**src/rtl/ni_multichannel_pkg.sv**
```systemverilog
// Shared types for the multichannel NI register block: DMNI payload types, the
// register map and the offsets of the IRQ status bits that sit above the receive bits.
package ni_multichannel_pkg;

   typedef enum logic {
      HERMES_SEND    = 1'b0,
      HERMES_RECEIVE = 1'b1
   } hermes_op_t;

   typedef struct packed {
      logic [7:0]  service;
      logic [7:0]  ksvc;
      logic [15:0] target;
      logic [15:0] producer;
      logic [31:0] payload;
   } brlite_out_t;

   typedef struct packed {
      logic [7:0]  service;
      logic [7:0]  ksvc;
      logic [15:0] producer;
      logic [31:0] payload;
   } brlite_svc_t;

   typedef brlite_out_t br_tx_entry_t;

   typedef enum logic [5:0] {
      NI_ADDRESS        = 6'd0,
      NI_CH_SEL         = 6'd1,
      NI_H_START        = 6'd2,
      NI_H_OP           = 6'd3,
      NI_H_SIZE         = 6'd4,
      NI_H_ADDR         = 6'd5,
      NI_BR_SERVICE     = 6'd8,
      NI_BR_KSVC        = 6'd9,
      NI_BR_TARGET      = 6'd10,
      NI_BR_PRODUCER    = 6'd11,
      NI_BR_PAYLOAD     = 6'd12,
      NI_BR_PUSH        = 6'd13,
      NI_BR_TX_LEVEL    = 6'd14,
      NI_BR_SVC_POP     = 6'd15,
      NI_BR_SVC_HDR     = 6'd16,
      NI_BR_SVC_PAYLOAD = 6'd17,
      NI_PENDING_SVC    = 6'd18,
      NI_IRQ_STATUS     = 6'd19,
      NI_IRQ_MASK       = 6'd20,
      NI_BR_OVF_CNT     = 6'd21
   } ni_reg_t;

   // Offsets above the N per-channel receive bits
   localparam int unsigned IRQ_OFS_BR_SVC     = 0;
   localparam int unsigned IRQ_OFS_PENDING    = 1;
   localparam int unsigned IRQ_OFS_BR_OVF     = 2;
   localparam int unsigned IRQ_OFS_TX_DRAINED = 3;
   localparam int unsigned IRQ_OFS_CH_ERR     = 4;
   localparam int unsigned IRQ_EXTRA_BITS     = 5;

endpackage

```
**src/rtl/ni_br_tx_fifo.sv**
```systemverilog
// BrLite transmit queue: power-of-two circular buffer with simultaneous push/pop
// accepted when full; head is the oldest entry.
module ni_br_tx_fifo
   import ni_multichannel_pkg::*;
#(
   parameter int unsigned DEPTH = 4,
   parameter type         T     = br_tx_entry_t
) (
   input  logic                       i_clk,
   input  logic                       i_rst,
   input  logic                       i_push,
   input  logic                       i_pop,
   input  T                           i_data,
   output T                           o_head,
   output logic                       o_full,
   output logic                       o_empty,
   output logic [$clog2(DEPTH):0]     o_count
);

   localparam int unsigned AW = $clog2(DEPTH);
   localparam int unsigned CW = AW + 1;

   T               r_mem [DEPTH];
   logic [AW-1:0]  r_wr_ptr;
   logic [AW-1:0]  r_rd_ptr;
   logic [CW-1:0]  r_count;
   logic           w_do_push;
   logic           w_do_pop;

   assign o_full    = (r_count == CW'(DEPTH));
   assign o_empty   = (r_count == '0);
   assign o_count   = r_count;
   assign o_head    = r_mem[r_rd_ptr];
   assign w_do_pop  = i_pop && !o_empty;
   // A pop in the same cycle frees the slot the push needs
   assign w_do_push = i_push && (!o_full || w_do_pop);

   always_ff @(posedge i_clk or posedge i_rst) begin
      if (i_rst) begin
         r_wr_ptr <= '0;
         r_rd_ptr <= '0;
         r_count  <= '0;
         for (int i = 0; i < int'(DEPTH); i++) r_mem[i] <= '0;
      end else begin
         if (w_do_push) begin
            r_mem[r_wr_ptr] <= i_data;
            r_wr_ptr        <= r_wr_ptr + AW'(1);
         end
         if (w_do_pop) r_rd_ptr <= r_rd_ptr + AW'(1);
         case ({w_do_push, w_do_pop})
            2'b10:   r_count <= r_count + CW'(1);
            2'b01:   r_count <= r_count - CW'(1);
            default: r_count <= r_count;
         endcase
      end
   end

endmodule

```
**src/rtl/ni_multichannel.sv**
```systemverilog
// CPU-facing NI register block: N Hermes DMA channels, BrLite TX queue, masked IRQ.
// Optional NI_BR_OVF_CNT_EN adds a saturating dropped-push counter at NI_BR_OVF_CNT.
module ni_multichannel
   import ni_multichannel_pkg::*;
#(
   parameter int unsigned N_HERMES_CH      = 2,
   parameter int unsigned HERMES_FLIT_SIZE = 32,
   parameter int unsigned BR_TX_DEPTH      = 4,
   parameter logic [15:0] ADDRESS          = 16'h0
) (
   input  logic                        clk_i,
   input  logic                        rst_i,
   input  logic                        cfg_en_i,
   input  logic                        cfg_we_i,
   input  logic [5:0]                  cfg_addr_i,
   input  logic [31:0]                 cfg_data_i,
   output logic [31:0]                 cfg_data_o,
   output logic                        irq_o,
   input  logic [N_HERMES_CH-1:0]      hermes_send_active_i,
   input  logic [N_HERMES_CH-1:0]      hermes_receive_avail_i,
   output logic [N_HERMES_CH-1:0]      hermes_start_o,
   output logic [N_HERMES_CH-1:0]      hermes_operation_o,
   output logic [N_HERMES_CH*32-1:0]   hermes_size_o,
   output logic [N_HERMES_CH*32-1:0]   hermes_address_o,
   input  logic                        br_svc_rx_i,
   input  brlite_svc_t                 br_svc_data_i,
   output logic                        br_svc_ack_o,
   output logic                        br_req_o,
   input  logic                        br_ack_i,
   output brlite_out_t                 br_data_o
);

   localparam int unsigned N     = N_HERMES_CH;
   localparam int unsigned IRQ_W = N + IRQ_EXTRA_BITS;
   localparam int unsigned CNT_W = $clog2(BR_TX_DEPTH) + 1;

   ni_reg_t             w_addr;
   logic                w_wr;
   logic                w_rd;
   logic [N-1:0]        w_ch_onehot;
   logic                w_ch_busy;
   logic                w_wr_start;
   logic                w_push;
   logic                w_pop;
   logic                w_full;
   logic                w_empty;
   logic [CNT_W-1:0]    w_count;
   br_tx_entry_t        w_head;
   logic                w_ovf_set;
   logic                w_drain_set;
   logic                w_err_set;
   logic                w_wr_irq;
   logic [IRQ_W-1:0]    w_status;
   logic [15:0]         w_ovf_cnt;
   logic [31:0]         w_rdata;

   logic [2:0]          r_ch_sel;
   logic [N-1:0]        r_start;
   logic [N-1:0]        r_op;
   logic [N-1:0][31:0]  r_size;
   logic [N-1:0][31:0]  r_addr;
   br_tx_entry_t        r_stage;
   logic                r_svc_ack;
   logic                r_pending;
   logic                r_ovf;
   logic                r_drained;
   logic                r_ch_err;
   logic [IRQ_W-1:0]    r_mask;
   logic [31:0]         r_rdata;

   assign w_addr = ni_reg_t'(cfg_addr_i);
   assign w_wr   = cfg_en_i && cfg_we_i;
   assign w_rd   = cfg_en_i && !cfg_we_i;

   // Channel select decode; an out-of-range select leaves the one-hot empty
   always_comb begin
      w_ch_onehot = '0;
      for (int c = 0; c < int'(N); c++) w_ch_onehot[c] = (r_ch_sel == 3'(c));
   end

   assign w_ch_busy  = |(w_ch_onehot & hermes_send_active_i);
   assign w_wr_start = w_wr && (w_addr == NI_H_START) && cfg_data_i[0];
   assign w_err_set  = w_wr_start && w_ch_busy;

   always_ff @(posedge clk_i or posedge rst_i) begin
      if (rst_i) begin
         r_ch_sel <= '0;
         r_start  <= '0;
         r_op     <= '0;
         r_size   <= '0;
         r_addr   <= '0;
      end else begin
         if (w_wr && (w_addr == NI_CH_SEL)) r_ch_sel <= cfg_data_i[2:0];
         r_start <= (w_wr_start && !w_ch_busy) ? w_ch_onehot : '0;
         for (int c = 0; c < int'(N); c++) begin
            if (w_ch_onehot[c] && w_wr) begin
               if (w_addr == NI_H_OP)
                  r_op[c] <= cfg_data_i[0] ? HERMES_RECEIVE : HERMES_SEND;
               if (w_addr == NI_H_SIZE)
                  r_size[c] <= 32'(cfg_data_i[HERMES_FLIT_SIZE-1:0]);
               if (w_addr == NI_H_ADDR)
                  r_addr[c] <= 32'(cfg_data_i[HERMES_FLIT_SIZE-1:0]);
            end
         end
      end
   end

   assign hermes_start_o     = r_start;
   assign hermes_operation_o = r_op;
   assign hermes_size_o      = r_size;
   assign hermes_address_o   = r_addr;

   // BrLite staging record and queue control
   always_ff @(posedge clk_i or posedge rst_i) begin
      if (rst_i) begin
         r_stage   <= '0;
         r_svc_ack <= 1'b0;
         r_pending <= 1'b0;
      end else begin
         if (w_wr) begin
            case (w_addr)
               NI_BR_SERVICE:  r_stage.service  <= cfg_data_i[7:0];
               NI_BR_KSVC:     r_stage.ksvc     <= cfg_data_i[7:0];
               NI_BR_TARGET:   r_stage.target   <= cfg_data_i[15:0];
               NI_BR_PRODUCER: r_stage.producer <= cfg_data_i[15:0];
               NI_BR_PAYLOAD:  r_stage.payload  <= cfg_data_i;
               NI_PENDING_SVC: r_pending        <= cfg_data_i[0];
               default:        ;
            endcase
         end
         r_svc_ack <= w_wr && (w_addr == NI_BR_SVC_POP) && cfg_data_i[0] && !r_svc_ack;
      end
   end

   assign w_push      = w_wr && (w_addr == NI_BR_PUSH) && cfg_data_i[0];
   assign w_pop       = br_ack_i && !w_empty;
   assign w_ovf_set   = w_push && w_full && !w_pop;
   assign w_drain_set = (w_count == CNT_W'(1)) && w_pop && !w_push;

   ni_br_tx_fifo #(
      .DEPTH (BR_TX_DEPTH),
      .T     (br_tx_entry_t)
   ) u_br_tx_fifo (
      .i_clk   (clk_i),
      .i_rst   (rst_i),
      .i_push  (w_push),
      .i_pop   (w_pop),
      .i_data  (r_stage),
      .o_head  (w_head),
      .o_full  (w_full),
      .o_empty (w_empty),
      .o_count (w_count)
   );

   assign br_req_o     = !w_empty;
   assign br_data_o    = w_head;
   assign br_svc_ack_o = r_svc_ack;

   // Sticky event bits: a set in the same cycle as a W1C wins
   assign w_wr_irq = w_wr && (w_addr == NI_IRQ_STATUS);

   always_ff @(posedge clk_i or posedge rst_i) begin
      if (rst_i) begin
         r_ovf     <= 1'b0;
         r_drained <= 1'b0;
         r_ch_err  <= 1'b0;
         r_mask    <= '1;
      end else begin
         r_ovf     <= w_ovf_set   || (r_ovf     && !(w_wr_irq && cfg_data_i[N+IRQ_OFS_BR_OVF]));
         r_drained <= w_drain_set || (r_drained && !(w_wr_irq && cfg_data_i[N+IRQ_OFS_TX_DRAINED]));
         r_ch_err  <= w_err_set   || (r_ch_err  && !(w_wr_irq && cfg_data_i[N+IRQ_OFS_CH_ERR]));
         if (w_wr && (w_addr == NI_IRQ_MASK)) r_mask <= cfg_data_i[IRQ_W-1:0];
      end
   end

   always_comb begin
      w_status                         = '0;
      w_status[N-1:0]                  = hermes_receive_avail_i;
      w_status[N+IRQ_OFS_BR_SVC]       = br_svc_rx_i;
      w_status[N+IRQ_OFS_PENDING]      = r_pending;
      w_status[N+IRQ_OFS_BR_OVF]       = r_ovf;
      w_status[N+IRQ_OFS_TX_DRAINED]   = r_drained;
      w_status[N+IRQ_OFS_CH_ERR]       = r_ch_err;
   end

   assign irq_o = |(w_status & r_mask);

`ifdef NI_BR_OVF_CNT_EN
   logic [15:0] r_ovf_cnt;

   always_ff @(posedge clk_i or posedge rst_i) begin
      if (rst_i)
         r_ovf_cnt <= '0;
      else if (w_wr && (w_addr == NI_BR_OVF_CNT))
         r_ovf_cnt <= '0;
      else if (w_ovf_set && (r_ovf_cnt != 16'hFFFF))
         r_ovf_cnt <= r_ovf_cnt + 16'd1;
   end

   assign w_ovf_cnt = r_ovf_cnt;
`else
   assign w_ovf_cnt = '0;
`endif

   // Read data mux; unmapped and write-only addresses read 0
   always_comb begin
      w_rdata = '0;
      case (w_addr)
         NI_ADDRESS:        w_rdata = 32'(ADDRESS);
         NI_CH_SEL:         w_rdata = 32'(r_ch_sel);
         NI_H_OP: begin
            for (int c = 0; c < int'(N); c++) if (w_ch_onehot[c]) w_rdata = 32'(r_op[c]);
         end
         NI_H_SIZE: begin
            for (int c = 0; c < int'(N); c++) if (w_ch_onehot[c]) w_rdata = r_size[c];
         end
         NI_H_ADDR: begin
            for (int c = 0; c < int'(N); c++) if (w_ch_onehot[c]) w_rdata = r_addr[c];
         end
         NI_BR_TX_LEVEL:    w_rdata = 32'(w_count);
         NI_BR_SVC_HDR:     w_rdata = {br_svc_data_i.service, br_svc_data_i.ksvc,
                                       br_svc_data_i.producer};
         NI_BR_SVC_PAYLOAD: w_rdata = br_svc_data_i.payload;
         NI_PENDING_SVC:    w_rdata = 32'(r_pending);
         NI_IRQ_STATUS:     w_rdata = 32'(w_status);
         NI_IRQ_MASK:       w_rdata = 32'(r_mask);
         NI_BR_OVF_CNT:     w_rdata = 32'(w_ovf_cnt);
         default:           ;
      endcase
   end

   always_ff @(posedge clk_i or posedge rst_i) begin
      if (rst_i)     r_rdata <= '0;
      else if (w_rd) r_rdata <= w_rdata;
   end

   assign cfg_data_o = r_rdata;

endmodule

```
**config.mk**
```make
export PLATFORM = ihp-sg13g2
export DESIGN_NAME = ni_multichannel
export DESIGN_NICKNAME = d
export VERILOG_FILES = /design/src/rtl/ni_multichannel_pkg.sv /design/src/rtl/ni_br_tx_fifo.sv /design/src/rtl/ni_multichannel.sv
export SDC_FILE = /design/constraint.sdc
export NUM_CORES = 1
export LEC_CHECK = 0
export ABC_AREA = 1
export BUFFER_PORTS_ARGS = -buffer_cell sg13g2_buf_2
export CAP_MARGIN = 20
export CORE_MARGIN = 22
export CORE_UTILIZATION = 41
export CTS_CLUSTER_SIZE = 4
export DETAILED_ROUTE_END_ITERATION = 8
export SKIP_LAST_GASP = 1
export SLEW_MARGIN = 15
export SYNTH_ARGS = -nofsm -noshare
export SYNTH_HDL_FRONTEND = slang
export SYNTH_HIERARCHICAL = 1
export SYNTH_SLANG_ARGS = --single-unit
```
**constraint.sdc**
```tcl
create_clock -name clk_i -period 7.33 [get_ports clk_i]
set_clock_uncertainty 0.1 [all_clocks]
set_input_delay 0.3665 -clock clk_i [delete_from_list [all_inputs] [get_ports clk_i]]
set_output_delay 0.3665 -clock clk_i [all_outputs]
set_load 0.05 [all_outputs]
```
# Word-level counts from Yosys, hierarchy flattened
# Index checks and enable logic that the tools add are counted.
[op_classes]
add_sub_neg = 4
order_cmp = 3
eq_ne = 23
muxes = 16
n_bitwise = 4
n_reduce_logical = 61
[op_table]
columns = ["operator", "n"]
rows = [
  ["bitwise mux 320 bit", 1],
  ["one-hot mux 32 bit (10 select lines)", 1],
  ["two-way mux 80 bit", 3],
  ["binary-select mux 80 bit (select 2 bit)", 1],
  ["demux 80 bit (select 2 bit)", 1],
  ["two-way mux 32 bit", 5],
  ["equality test 6 x 4 -> 1 bit, second input constant", 8],
  ["equality test 6 x 5 -> 1 bit, second input constant", 5],
  ["logical AND 1 bit", 30],
  ["AND reduction 2 bit", 12],
  ["equality test 6 x 2 -> 1 bit, second input constant", 2],
  ["equality test 6 x 3 -> 1 bit, second input constant", 2],
  ["logical NOT 1 bit", 10],
  ["bitwise AND 7 bit", 1],
  ["OR reduction 7 bit", 1],
  ["equality test 3 x 1 -> 1 bit, second input constant", 2],
  ["equality test 6 x 1 -> 1 bit, second input constant", 1],
  [">= comparator 3 bit, second input constant", 2],
  ["logical NOT 3 bit", 2],
  ["NOT 2 -> 3 bit", 2],
  ["one-hot mux 3 bit (2 select lines)", 1],
  ["adder 2 x 1 -> 2 bit, second input constant", 2],
  ["logical OR 1 bit", 4],
  ["adder 3 x 1 -> 3 bit, second input constant", 1],
  ["other kinds (10)", 11],
]
[word_totals]
reg_bits = 586
input_bits = 112
out_inout_bits = 247
wordCells = 154

# Logic depth before layout (Yosys ltp)
# Gate-level depths: netlist of the first run.
[depth]
word_depth = 8
ltp_mapped = 16
depth_no_buf = 13

# Modules after synthesis
# Netlist of the first run, hierarchy kept.
[modules_own_cells]
columns = ["module", "instances", "cells_per_inst", "area_each_um2", "seq_area_each_um2"]
rows = [
  ["ni_br_tx_fifo", 1, 1613, 27594.0, 16019.3],
  ["ni_multichannel", 1, 1390, 22322.4, 12688.1],
]

# Least setup slack after synthesis of the first run
# Ideal clock, no wire load.
[synth_path]
kind = "reg2reg"
from = "register u_br_tx_fifo.r_count[0], in the netlist u_br_tx_fifo/o_count[0]"
to = "register u_br_tx_fifo/r_mem[240] (netlist name)"
setup_ns = 0.127
arrival_ns = 1.391
required_ns = 7.103
setup_slack_ns = 5.712
stages_incl_launch_ff = 16
n_path_buf = 3
synth_period_minus_slack_ns = 1.618
path_cell_list = "dfrbpq_1 -> nor2_2 -> nand2_1 -> inv_1 -> inv_1 -> nand2_1 -> inv_1 -> inv_1 -> nand3_1 -> nand2_2 -> inv_2 -> nand3_1 -> buf_8 -> buf_16 -> buf_8 -> o21ai_1"
[synth_via]
elab_chain_cells = 6
[synth_rtl]
columns = ["element", "line", "source"]
rows = [
  ["start, declared", "ni_br_tx_fifo.sv:26", "logic [CW-1:0] r_count;"],
  ["start signal, assigned", "ni_br_tx_fifo.sv:51", "2'b10: r_count <= r_count + CW'(1);"],
  ["start signal, assigned", "ni_br_tx_fifo.sv:52", "2'b01: r_count <= r_count - CW'(1);"],
  ["start signal, assigned", "ni_br_tx_fifo.sv:53", "default: r_count <= r_count;"],
  ["logical NOT 3 bit", "ni_br_tx_fifo.sv:31", "assign o_empty = (r_count == '0);"],
  ["named net w_empty", "ni_multichannel.sv:46", "logic w_empty;"],
  ["logical NOT 1 bit", "n/a", ""],
  ["named net br_req_o", "ni_multichannel.sv:28", "output logic br_req_o,"],
  ["logical AND 1 bit", "ni_multichannel.sv:136", "assign w_pop = br_ack_i && !w_empty;"],
  ["named net w_pop", "ni_multichannel.sv:44", "logic w_pop;"],
  ["logical AND 1 bit", "ni_br_tx_fifo.sv:34", "assign w_do_pop = i_pop && !o_empty;"],
  ["logical OR 1 bit", "ni_br_tx_fifo.sv:36", "assign w_do_push = i_push && (!o_full || w_do_pop);"],
  ["logical AND 1 bit", "ni_br_tx_fifo.sv:36", ""],
  ["end signal, assigned by index", "ni_br_tx_fifo.sv:46", "r_mem[r_wr_ptr] <= i_data;"],
  ["end, declared", "ni_br_tx_fifo.sv:23", "T r_mem [DEPTH];"],
]
# The timed path passes the listed nets, and every way through them passes these cells.
# A chain may end at the register's enable or synchronous reset.

==> results, run 1 <==
- The commonest cells after synthesis are sg13g2_nand2_1 (874), sg13g2_dfrbpq_1 (586), sg13g2_o21ai_1 (572).
- Synthesis handed over a netlist of 3003 instances.
- The detailed-route wire length per cell is between 30 and 40 um.
- For this design the top-level I/O count stands at approximately 360.
- After detailed routing, the number of remaining DRC violations is 0.
- For this configuration, the core starts out at a cell density of 0.412.
- The sequential cells in the finished layout cover a total of approximately 29000 um2.
- The number of buffers between clock root and the deepest sink is 4.
- The total global routing overflow is 0.
- The final setup violation count is 0.
- Entering global routing, the biggest net connects 17 pins.
- The final estimated routing congestion in global placement is between 0.5 and 0.6.
- The start of the worst register-to-register path is u_br_tx_fifo/o_count[0].
- In this run the cell area of the synthesized design comes to 49900 um2.
- The cell with the most instances after synthesis is sg13g2_nand2_1.
- After routing the design area is between 60000 and 70000 um2.
- In this run the power spent charging and discharging nets is between 2 and 3 mW.
- Clock-pin slew was measured on the worst setup and hold paths at roughly 0.020 ns.
- Summing all multi-input logic gate instances after layout gives roughly 17000 um2.
- The overall die width is slightly below 400 um.
- The critical path in this run is classified as register to output port.
- The root buffer cell chosen for the clock tree is sg13g2_buf_16.
- The number of buffers created by CTS is 196.
- The worst hold path belongs to the class primary input to register.
- The die boundary height is 393 um.
- The number of max-fanout violations in the final report is 1.
- In this run the post-CTS setup repair buffer count came out at 0.
- The total of fill cells in the finished design is 6666.
- The H-tree was split into 5 levels.
- The post-detailed-route via-to-cell ratio is roughly 6.3.
- The overall global routing resource usage is 0.0992.
- The worst reg2reg path endpoint is u_br_tx_fifo/r_mem[25].
- The number of nets with antenna violations after detailed routing is 0.
- The placed instance area is around 53000 um2.
- The worst path arrival time is roughly 2.2 ns.
- The cell count of the worst reg-to-reg path is 19.
- The global-route wire length before repair is roughly 180 mm.
- The CTS tree is done.
- The first detailed-routing pass took 5 iterations.
- The total die area is 154000 um2.
- After the first detailed-routing iteration, the DRC count stood at around 1300.
- In this run the worst path has a maximum fanout of 8.
- The sequential share of power is 0.391.
- Internal power comes to ~9.0 mW.
- The share of cells above drive strength 1 is 0.169.
- Setup repair after global routing left no endpoint under its margin.
- The number of hold-slack violations in the final timing report is 0.
- The core footprint is about 120000 um2.
- The design received a total of 0 well taps at floorplan.
- The number of pins with negative max-slew slack in the final report came to 0.
- The post-synthesis sequential area ratio is 0.575.
- After routing, the total negative slack on setup checks comes to 0 ns.
- The largest area contributor in the synthesized netlist is sg13g2_dfrbpq_1.
- The number of instances on the worst hold path is 3.
- The headroom to the max-slew limit is 0.803.
- Dividing the final minimum period by the clock period gives 0.366.
- Across the run, the number of max-cap violations was 0.
- The clock period minus worst slack is 2.68 ns.
- The checks that failed: max-fanout violations.
- The tree built by TritonCTS fans out to around 590 sinks.
- The reg-to-reg setup timing slack is between 4 and 5 ns.
- The fmax is between 300 and 400 MHz.
- The average instance in the mapped netlist occupies between 15 and 20 um2.
- Of the total power, the clock network draws 0.478.
- The nature of the critical path startpoint is a register.
- The kind of capture point of the worst setup path is an output port.
- The power share of the combinational group is 0.131.
- The run finished, with violations left.
- For this run, the leading register cell type out of synthesis is sg13g2_dfrbpq_1.
- The via count is 23400.
- Synthesis inferred around 590 register bits.
- In this run the tool buffered the top-level ports with 358 buffer cells.
- The net count after synthesis is about 3100.
- Data on the critical path is required at its endpoint by roughly 6.9 ns.
- After synthesis, the netlist uses 27 different library cells.
- The worst-case IR drop observed on VDD is 4820 uV.
- In the post-synthesis netlist, the biggest area contributors are sg13g2_dfrbpq_1 (58%), sg13g2_nand2_1 (13%), sg13g2_o21ai_1 (10%).
- The layout overhead on the synthesized area is 24.7%.
- For the pin with the worst max-slew slack, the measured transition is between 0.4 and 0.5 ns.
- The repair_antennas step left the layout with diodes totalling 0.
- The switching portion of total power is 0.226.
- The launch point of the worst hold path is cfg_addr_i[0].
- For this design the static power due to leakage is about 4200 nW.
- Yosys printed 4 warnings.
- The initial antenna violation count is 0.
- The post-detailed-routing wire length is around 120 mm.
- The half-perimeter wire length after placement is just over 90 mm.
- For hold timing, the worst endpoint is br_svc_ack_o.
- For the worst-skew pair, the clock arrives at the later sink with an insertion delay of slightly above 0.4 ns.
- The final layout net count is around 3800.
- The via count of the first global-routing pass is 23600.
- In this run the power density over the cells is between 150 and 200 nW/um2.
- The share of Yosys cell area claimed by the top area cell type is 0.575.
- The number of cell rows is between 90 and 100.
-- how the worst max path moves through the flow --
stage,end,cells past startpoint,slack [ns],start
final,br_data_o[66],9,4.65,u_br_tx_fifo/r_rd_ptr[0]
after global routing,br_data_o[66],9,4.40,u_br_tx_fifo/r_rd_ptr[0]
after detailed placement,u_br_tx_fifo/r_mem[25],15,4.53,cfg_addr_i[2]
after floorplan,u_br_tx_fifo/o_count[0],1,1.15,rst_i
after global placement,u_br_tx_fifo/r_mem[25],15,4.60,cfg_addr_i[2]
after CTS,br_data_o[66],9,4.55,u_br_tx_fifo/r_rd_ptr[0]
-- worst max-delay path, cell delays in order (launching register included) --
cell and delay (ns):
sg13g2_dfrbpq_1 0.26, sg13g2_buf_1 0.20, sg13g2_buf_1 0.18, sg13g2_buf_1 0.19, sg13g2_buf_1 0.21, sg13g2_buf_1 0.15, sg13g2_buf_1 0.19, sg13g2_a21oi_1 0.11
sg13g2_a22oi_1 0.14, sg13g2_buf_2 0.19
-- state kept, by name (all words and copies together), names as in the netlist, 3 cells and up --
signal	count
u_br_tx_fifo/r_mem	320
r_stage	80
hermes_address_o	64
hermes_size_o	64
cfg_data_o	32
r_mask	7
r_ch_sel	3
u_br_tx_fifo/o_count	3
-- layout make-up --
type | count | share of cell area
timing repair buffer | 738 | 0.0975
clock buffer | 209 | 0.152
clock inverter | 1 | 0.000117
sequential | 586 | 0.461
inverter | 176 | 0.0158
multi-input combinational | 2035 | 0.273
-- power by group through the flow --
stage	clock network (mW)	registers (mW)	logic, mW
2_1_floorplan	0	4.68	0.899
3_3_place_gp	0	4.56	1.53
3_5_place_dp	0	4.56	1.53
4_1_cts	5.56	4.54	1.54
5_1_grt	5.72	4.54	1.66
6_report	5.55	4.54	1.52
-- cell families (layout without fill, tap and decap cells) --
family / count (synthesis) / in the layout / share of synthesized area
flip-flops: 586 / 586 / 0.575
XOR/XNOR: 6 / 6 / 0.00174
AND/OR/NAND/NOR: 1135 / 1135 / 0.173
buffers and inverters: 382 / 1124 / 0.0844
AO/OA/AOI/OAI: 894 / 894 / 0.166
-- placed cells by master (no fill, tap or decap) --
cell type             synthesis  routed
sg13g2_buf_1                 48     373
sg13g2_nor2_2                14      14
sg13g2_inv_2                  7       8
sg13g2_or2_1                  1       1
sg13g2_nand2b_2               1       1
sg13g2_inv_8                  1       1
sg13g2_xor2_1                 1       1
sg13g2_dlygate4sd3_1          0       7
sg13g2_buf_16                10     209
sg13g2_a21oi_1              237     237
sg13g2_nand2b_1               4       4
sg13g2_nand2_2               39      39
sg13g2_nand2_1              874     874
sg13g2_nand3_1               38      38
sg13g2_nand4_1                3       3
sg13g2_xnor2_1                5       5
sg13g2_nor2b_1               37      37
sg13g2_nor3_1                 6       6
sg13g2_inv_1                168     168
sg13g2_o21ai_1              572     572
sg13g2_nor3_2                 4       4
sg13g2_dfrbpq_1             586     586
sg13g2_nor2_1               112     112
sg13g2_nor4_1                 2       2
sg13g2_a22oi_1               85      85
sg13g2_buf_2                 57     358
-- repair_timing --
| action | CTS | global route |
|---|---|---|
| hold buffers | 7 | 0 |
| gates resized for setup | 0 | 0 |
| hold endpoints to repair | 7 | 0 |
-- through the flow --
stage	power, mW	utilization	hold slack [ns]	worst slack, ns	instances
2_1_floorplan	5.58	-	0.160	1.15	3003
3_3_place_gp	6.09	0.434	0.167	4.60	3528
3_5_place_dp	6.09	0.434	0.161	4.53	3528
4_1_cts	11.6	0.514	0.0298	4.55	3745
5_1_grt	11.9	0.514	0.0202	4.40	3745
6_report	11.6	0.514	0.120	4.65	3745
-- routing by layer --
metal	vias up	global-route usage	wire length [um]
Metal5	-	0	0
Metal4	0	0.00133	3650
Metal3	544	0.169	56400
Metal2	11000	0.232	59800
Metal1	11900	-	-
No activity file was read; power rests on OpenSTA's default activity.
==> run 2, diff against run 1 <==
==> constraint.sdc (replaced) <==
create_clock -name clk_i -period 2.4 [get_ports clk_i]
set_clock_uncertainty 0.1 [all_clocks]
set_input_delay 0.12 -clock clk_i [delete_from_list [all_inputs] [get_ports clk_i]]
set_output_delay 0.12 -clock clk_i [all_outputs]
set_load 0.05 [all_outputs]
==> run 2 against run 1 <==
Compared with the run above: the run still ends with max-fanout violations unresolved; critical path depth increased by 6; highest routed layer is now Metal5; routed wire length increased by 3.2%; combinational power increased to 3.2 times the previous value; via count increased by 4.3%.
==> results, run 2 (synthesis results as in run 1) <==
- The first-pass detailed-route iteration total is 5 (unchanged).
- The detailed-route wire length per cell came to 31.5 um (-1.5%).
- Tracing the worst setup path back leads to its startpoint at cfg_addr_i[4].
- The final layout net count was 4022 (+4.6%).
- The share of cells above drive strength 1 is 0.171 (+0.00205).
- The total power after layout is 35.7 mW (+210%).
- The number of hold-slack violations in the final timing report is 0 (unchanged).
- The run finished, with violations left.
- The number of buffers inserted by port buffering was 358 (unchanged).
- The cell sitting at the root of the clock tree is a sg13g2_buf_16.
- The initial antenna violation count is 0 (unchanged).
- The sum of Metal3 wire segment lengths after detailed routing is 56.7 mm (+0.60%).
- The number of max-fanout violations in the final report was 1 (unchanged).
- The total power density per cell area is 551 nW/um2 (+200%).
- The total die area came to 154000 um2 (unchanged).
- The number of max-capacitance violations reported was 0 (unchanged).
- The total routed wire length on the Metal2 layer is 62.0 mm (+3.7%).
- The total global routing overflow came to 0 (unchanged).
- In the layout the commonest cells are sg13g2_nand2_1 (874), sg13g2_dfrbpq_1 (585), sg13g2_o21ai_1 (572).
- The total Metal4 wirelength after detailed routing is 4.86 mm (+33%).
- The setup TNS after final layout is 0 ns (unchanged).
- The DRC violation total after the first TritonRoute iteration is 1629 (+27%).
- The clock latency reported for the late side of the worst-skew pair is 0.41 ns (about the same).
- The critical-path maximum fanout came to 6 (-2).
- The count of inserted tapcells came to 0 (unchanged).
- The design area is 64700 um2 (+3.9%).
- The count of clock tree sinks is 586 (unchanged).
- The number of top-level pins is 359 (unchanged).
- In the final layout, the registers with the most flip-flops are u_br_tx_fifo/r_mem (320), r_stage (80).
- The via count of the first global-routing pass came to 24300 (+2.7%).
- The reported leakage power is 4070 nW (-2.3%).
- The maximum number of pins on one net before global-route repair is 17 (unchanged).
- The final estimated routing congestion in global placement is 0.574 (-0.33%).
- The highest ir drop seen on vdd came to 34400 uV (+610%).
- The core footprint is 121000 um2 (unchanged).
- The number of flip-flops in the largest register is 320 (unchanged).
- The CTS tree is done.
- The worst setup path is of the primary input to register kind.
- The H-tree depth reported by CTS is 5 (unchanged).
- In this run the critical register-to-register path is launched from r_ch_sel[0].
- The pin slew with the least headroom to its limit is 0.394 ns (-0.101 ns).
- The global-route wire length before repair is 183 mm (+3.5%).
- The number of pins with negative max-slew slack in the final report is 0 (unchanged).
- The count of unresolved DRC violations after routing came to 0 (unchanged).
- Setup repair after global routing left no endpoint under its margin.
- The post-detailed-route via-to-cell ratio is 6.23 (-0.37%).
- The overall die width was 393 um (unchanged).
- The kind of capture point of the worst setup path is a register.
- Based on the critical path, the design can be clocked at up to 438 MHz.
- For the finished layout, the period the worst path requires is about 2.3 ns.
- Compared with the post-synthesis result, the final layout area differs by 29.6%.
- The number of buffers between clock root and the deepest sink was 4 (unchanged).
- The number of nets with antenna violations after detailed routing is 0 (unchanged).
- The initial core utilization is 0.412 (unchanged).
- The final setup violation count is 0 (unchanged).
- The commonest non-fill, non-tap cell in the layout is sg13g2_nand2_1.
- The placed instance area came to 53300 um2 (+1.2%).
- The post-detailed-routing wire length is 124 mm (+3.2%).
- The overall global routing resource usage is 0.103 (+0.00348).
- The checks that failed: max-fanout violations.
- The tightest min-delay check is of the primary input to register type.
- The clock slew seen by the registers of the worst setup and hold paths came to 0.02 ns (about the same).
- The final cycle utilization of the critical path is 0.951.
- The worst path arrival time is 2.44 ns (+0.22 ns).
- The final antenna diode count is 0 (unchanged).
- The number of cell rows is 92 (unchanged).
- Ranked by flip-flop count, first place goes to u_br_tx_fifo/r_mem.
- The launch point of the worst hold path is br_svc_data_i[37].
- The die boundary height is 393 um (unchanged).
- The headroom to the max-slew limit came to 0.843 (+0.0403).
- The nature of the critical path startpoint is a primary input.
- The critical path required time came to 2.56 ns (-4.30 ns).
- The number of buffers created by CTS came to 196 (unchanged).
- The via count was 24400 (+4.3%).
- The half-perimeter wire length after placement came to 93.4 mm (+2.3%).
run 2: cell types whose count changed in the layout (fill, tap and decap cells not counted), moves of 5 or more:
cell | before | now
sg13g2_buf_1 | 373 | 409
sg13g2_buf_2 | 358 | 381
sg13g2_buf_4 | 0 | 7
sg13g2_buf_8 | 0 | 5
sg13g2_dlygate4sd3_1 | 7 | 113
run 2: power by group:
| group | internal, mW | switching, mW | total [mW] |
|---|---|---|---|
| clock network | 12.6 | 4.32 | 16.9 |
| logic | 1.28 | 3.58 | 4.86 |
| registers | 13.7 | 0.188 | 13.9 |
| total | 27.6 | 8.08 | 35.7 |
run 2: per-stage QoR:
stage	utilization	instances	setup WS (ns)	hold slack, ns
2_1_floorplan	-	3003	0.550	0.101
3_3_place_gp	0.440	3594	0.466	0.172
3_5_place_dp	0.440	3595	0.376	0.173
4_1_cts	0.533	3918	0.111	0.00202
5_1_grt	0.534	3922	0.0503	0.0114
6_report	0.534	3922	0.118	0.0649
run 2: critical path, stage by stage:
cell                  delay, ns
sg13g2_dlygate4sd3_1       0.38
sg13g2_buf_2               0.10
sg13g2_nor2_2              0.10
sg13g2_dlygate4sd3_1       0.40
sg13g2_nand2_2             0.07
sg13g2_nor2_2              0.08
sg13g2_buf_8               0.10
sg13g2_inv_2               0.07
sg13g2_buf_1               0.13
sg13g2_buf_1               0.16
sg13g2_a21oi_1             0.09
sg13g2_nor2_1              0.09
sg13g2_nor2b_1             0.09
sg13g2_nor2_1              0.06
sg13g2_dlygate4sd3_1       0.38
run 2: what timing repair did:
item / CTS / global route
setup buffers: 0 / 4
endpoints found under the setup margin: 0 / 9
resized for setup: 0 / 1
endpoints found under the hold margin: 205 / 0
hold buffers: 113 / 0
run 2: path summary, 6_finish.rpt:
path                                                  to  slack [ns]  cells after the start
worst max-delay path                       cfg_data_o[7]        0.12                     15
worst min-delay path                       cfg_data_o[5]        0.06                      6
worst max register to register             cfg_data_o[4]        0.40                     11
worst min register to register  u_br_tx_fifo/r_wr_ptr[0]        0.18                      1
max in group asynchronous         u_br_tx_fifo/r_mem[80]        0.98                      7
min in group asynchronous                    r_stage[34]        0.31                      3
run 2: cell type report:
class,count,area (um2)
clock buffer,209,9480
clock inverter,1,7.26
fill,6434,56500
inverter,176,994
multi-input combinational,2035,17000
sequential,586,28700
timing repair buffer,915,8490
run 2: layer usage:
metal	track usage	part of all wire	up-vias
Metal5	0	0.00024	-
Metal4	0.00234	0.039	7
Metal3	0.171	0.46	706
Metal2	0.245	0.50	11500
Metal1	-	-	12200
==> run 3, diff against run 2 <==
--- a/config.mk
+++ b/config.mk
@@ -12,6 +12,7 @@
 export CORE_UTILIZATION = 41
 export CTS_CLUSTER_SIZE = 4
 export DETAILED_ROUTE_END_ITERATION = 8
+export PLACE_DENSITY = 0.63
 export SKIP_LAST_GASP = 1
 export SLEW_MARGIN = 15
 export SYNTH_ARGS = -nofsm -noshare
==> run 3 against run 2 <==
Compared with the run above: the flow still finishes with violations (max-fanout violations); design area down 0.40%; register-to-register slack worse by 0.05 ns; first-iteration DRC count down 23%.
==> results, run 3 (synthesis results as in run 1) <==
- The final estimated routing congestion in global placement was 0.577 (+0.54%).
- The total net switching power was 8.06 mW (-0.33%).
- The number of buffers created by CTS came to 196 (unchanged).
- The clock period minus worst slack is 2.19 ns (-0.0935 ns).
- The share of cells above drive strength 1 is 0.173 (+0.00144).
- The maximum number of pins on one net before global-route repair is 17 (unchanged).
- The global-route wire length before repair came to 181 mm (-1.3%).
- The overall die width came to 393 um (unchanged).
- In this run the worst setup path begins at u_br_tx_fifo/r_rd_ptr[0].
- The H-tree depth reported by CTS is 5 (unchanged).
- The via count is 24000 (-1.8%).
- The number of pins with negative max-slew slack in the final report is 0 (unchanged).
- The launch point of the worst hold path is cfg_data_i[9].
- The final setup violation count is 0 (unchanged).
- The worst-path cell with the longest stage delay is sg13g2_dfrbpq_1.
- The critical-path maximum fanout is 8 (+2).
- The core footprint is 121000 um2 (unchanged).
- The sequential share of power is 0.389 (about the same).
- The headroom to the max-slew limit is 0.837 (-0.00557).
- The checks that failed: max-fanout violations.
- The area growth from synthesis to layout is 29.1%.
- The count of unresolved DRC violations after routing is 0 (unchanged).
- The switching portion of total power is 0.226 (-0.000501).
- The count of inserted tapcells was 0 (unchanged).
- The clock latency reported for the late side of the worst-skew pair is 0.40 ns (about the same).
- In the layout the commonest cells are sg13g2_nand2_1 (874), sg13g2_dfrbpq_1 (586), sg13g2_o21ai_1 (572).
- The via count of the first global-routing pass came to 24200 (-0.19%).
- The post-detailed-route via-to-cell ratio came to 6.16 (-1.1%).
- The number of nets with antenna violations after detailed routing is 0 (unchanged).
- The clock slew seen by the registers of the worst setup and hold paths is 0.02 ns (about the same).
- The count of clock tree sinks came to 586 (unchanged).
- The pin slew with the least headroom to its limit came to 0.408 ns (+0.0140 ns).
- Counting flops per register, the top entry is u_br_tx_fifo/r_mem.
- The critical path required time is 2.18 ns (-0.38 ns).
- The power share of the combinational group came to 0.136 (about the same).
- The initial core utilization is 0.412 (unchanged).
- The post-detailed-routing wire length is 123 mm (-0.37%).
- The setup TNS after final layout was 0 ns (unchanged).
- The number of top-level pins is 359 (unchanged).
- Setup repair after global routing left no endpoint under its margin.
- The worst setup slack before clock tree synthesis came to 0.395 ns (+0.0183 ns).
- The library cell used as clock root buffer is sg13g2_buf_16.
- The largest stage delay on the critical path came to 0.27 ns (-0.13 ns).
- The kind of capture point of the worst setup path is an output port.
- The number of hold-slack violations in the final timing report is 0 (unchanged).
- The internal power consumption is 27.6 mW (about the same).
- The total power density per cell area is 553 nW/um2 (+0.30%).
- The number of max-fanout violations in the final report came to 1 (unchanged).
- The total buffers and inverters traversed by the critical path came to 6 (-2).
- The initial antenna violation count is 0 (unchanged).
- The commonest non-fill, non-tap cell in the layout is sg13g2_nand2_1.
- In this design, the largest share of critical-path delay is due to buffers and inverters.
- The final layout net count was 3995 (-0.67%).
- The start-to-end type of the worst setup path is register to output port.
- The critical path goes through buf_1, buf_1, buf_1, buf_1, buf_1, a21oi_1, a22oi_1, buf_2.
- The worst path arrival time is 1.97 ns (-0.47 ns).
- The number of flip-flops in the largest register is 320 (unchanged).
- The largest registers in the layout are u_br_tx_fifo/r_mem (320), r_stage (80).
- The die boundary height is 393 um (unchanged).
- The total die area is 154000 um2 (unchanged).
- The half-perimeter wire length after placement was 93.2 mm (-0.19%).
- The tightest min-delay check is of the primary input to register type.
- The filler-free cell count of the finished design is 3895 (-0.69%).
- The flow ran to the end, but the final reports show violations.
- The overall global routing resource usage is 0.102 (-0.000988).
- The highest ir drop seen on vdd came to 50000 uV (+45%).
- The reported leakage power is 4080 nW (+0.21%).
- The final antenna diode count is 0 (unchanged).
- The number of placed instances with taps included is 3579 (-0.45%).
- The number of cell rows came to 92 (unchanged).
- TritonCTS built the clock tree.
- The total global routing overflow is 0 (unchanged).
- The final cycle utilization of the critical path is 0.912 (-0.0390).
- The number of max-capacitance violations reported is 0 (unchanged).
- The buffer count from post-CTS setup fixing was 0 (unchanged).
- The detailed-route wire length per cell was 31.6 um (+0.32%).
- The final critical-path setup slack came to 0.212 ns (+0.0935 ns).
- The number of buffers inserted by port buffering is 358 (unchanged).
- The total power after layout came to 35.6 mW (-0.10%).
- The number of buffers between clock root and the deepest sink is 4 (unchanged).
- The first-pass detailed-route iteration total came to 4 (-1).
- By instance count, the cell type seen most on the critical path is sg13g2_buf_1.
- The total of fill cells in the finished design is 6505 (+1.1%).
- The DRC violation total after the first TritonRoute iteration is 1262 (-23%).
- The post-cts sizing count came to 0 (unchanged).
- The worst register-to-register path begins at u_br_tx_fifo/o_count[0].
- The fmax came to 457 MHz (+4.3%).
- The nature of the critical path startpoint is a register.
- The portion of total power attributed to the clock network came to 0.475 (about the same).
[run 3: changes by cell type in the layout (fill, tap and decap cells not counted), sizes merged]
cell,change
buf,-20
dlygate4sd3,-7
[run 3: worst paths after layout]
path	slack [ns]	cells after the start	to
max	0.21	8	br_data_o[36]
min	0.05	3	r_stage[57]
max reg2reg	0.35	16	u_br_tx_fifo/r_mem[83]
min reg2reg	0.18	1	u_br_tx_fifo/r_wr_ptr[0]
max in group asynchronous	1.10	6	r_stage[6]
min in group asynchronous	0.39	4	r_stage[42]
[run 3: power by group through the flow]
stage | sequential [mW] | clock [mW] | combinational (mW)
finish | 13.9 | 16.9 | 4.83
detailed placement | 13.9 | 0 | 4.75
CTS | 13.9 | 17.0 | 4.89
floorplan | 14.1 | 0 | 2.74
global route | 13.9 | 17.4 | 5.25
global placement | 13.9 | 0 | 4.74
[run 3: metal layers]
layer / up-vias / routed length [um] / part of all wire / GRT usage
Metal1: 12200 / - / - / -
Metal3: 538 / 58000 / 0.47 / 0.175
Metal2: 11300 / 61300 / 0.50 / 0.236
Metal5: - / 59 / 0.00048 / 0
Metal4: 4 / 3800 / 0.031 / 0.00180
[run 3: timing repair]
action / CTS / global route
endpoints found under the hold margin: 177 / 1
hold buffers: 105 / 1
endpoints found under the setup margin: 0 / 0
[run 3: layout make-up]
type                       count  area (um2)  share of cell area
clock buffer                 209        9480               0.147
clock inverter                 1        7.26            0.000113
inverter                     176         994              0.0154
multi-input combinational   2035       17000               0.264
sequential                   586       28700               0.446
timing repair buffer         888        8230               0.128
[run 3: metrics by stage]
| step | utilization | area, um2 | hold slack [ns] |
|---|---|---|---|
| 6_report | 0.532 | 64400 | 0.0481 |
| 2_1_floorplan | - | 49900 | 0.101 |
| 4_1_cts | 0.531 | 64400 | 0.00433 |
| 3_5_place_dp | 0.439 | 53200 | 0.176 |
| 3_3_place_gp | 0.439 | 53200 | 0.173 |
| 5_1_grt | 0.532 | 64400 | 0.00156 |
[run 3: worst register-to-register path, stage by stage, from the launching register on]
cell             delay (ns)
sg13g2_dfrbpq_1        0.23
sg13g2_nor2_2          0.12
sg13g2_nand2_1         0.11
sg13g2_inv_1           0.05
sg13g2_inv_1           0.05
sg13g2_nand2_1         0.05
sg13g2_inv_1           0.07
sg13g2_inv_1           0.04
sg13g2_nand3_1         0.12
sg13g2_nand2_2         0.09
sg13g2_inv_2           0.05
sg13g2_nand3_1         0.05
sg13g2_buf_1           0.21
sg13g2_buf_2           0.22
sg13g2_buf_1           0.20
sg13g2_nand2_1         0.09
sg13g2_o21ai_1         0.04
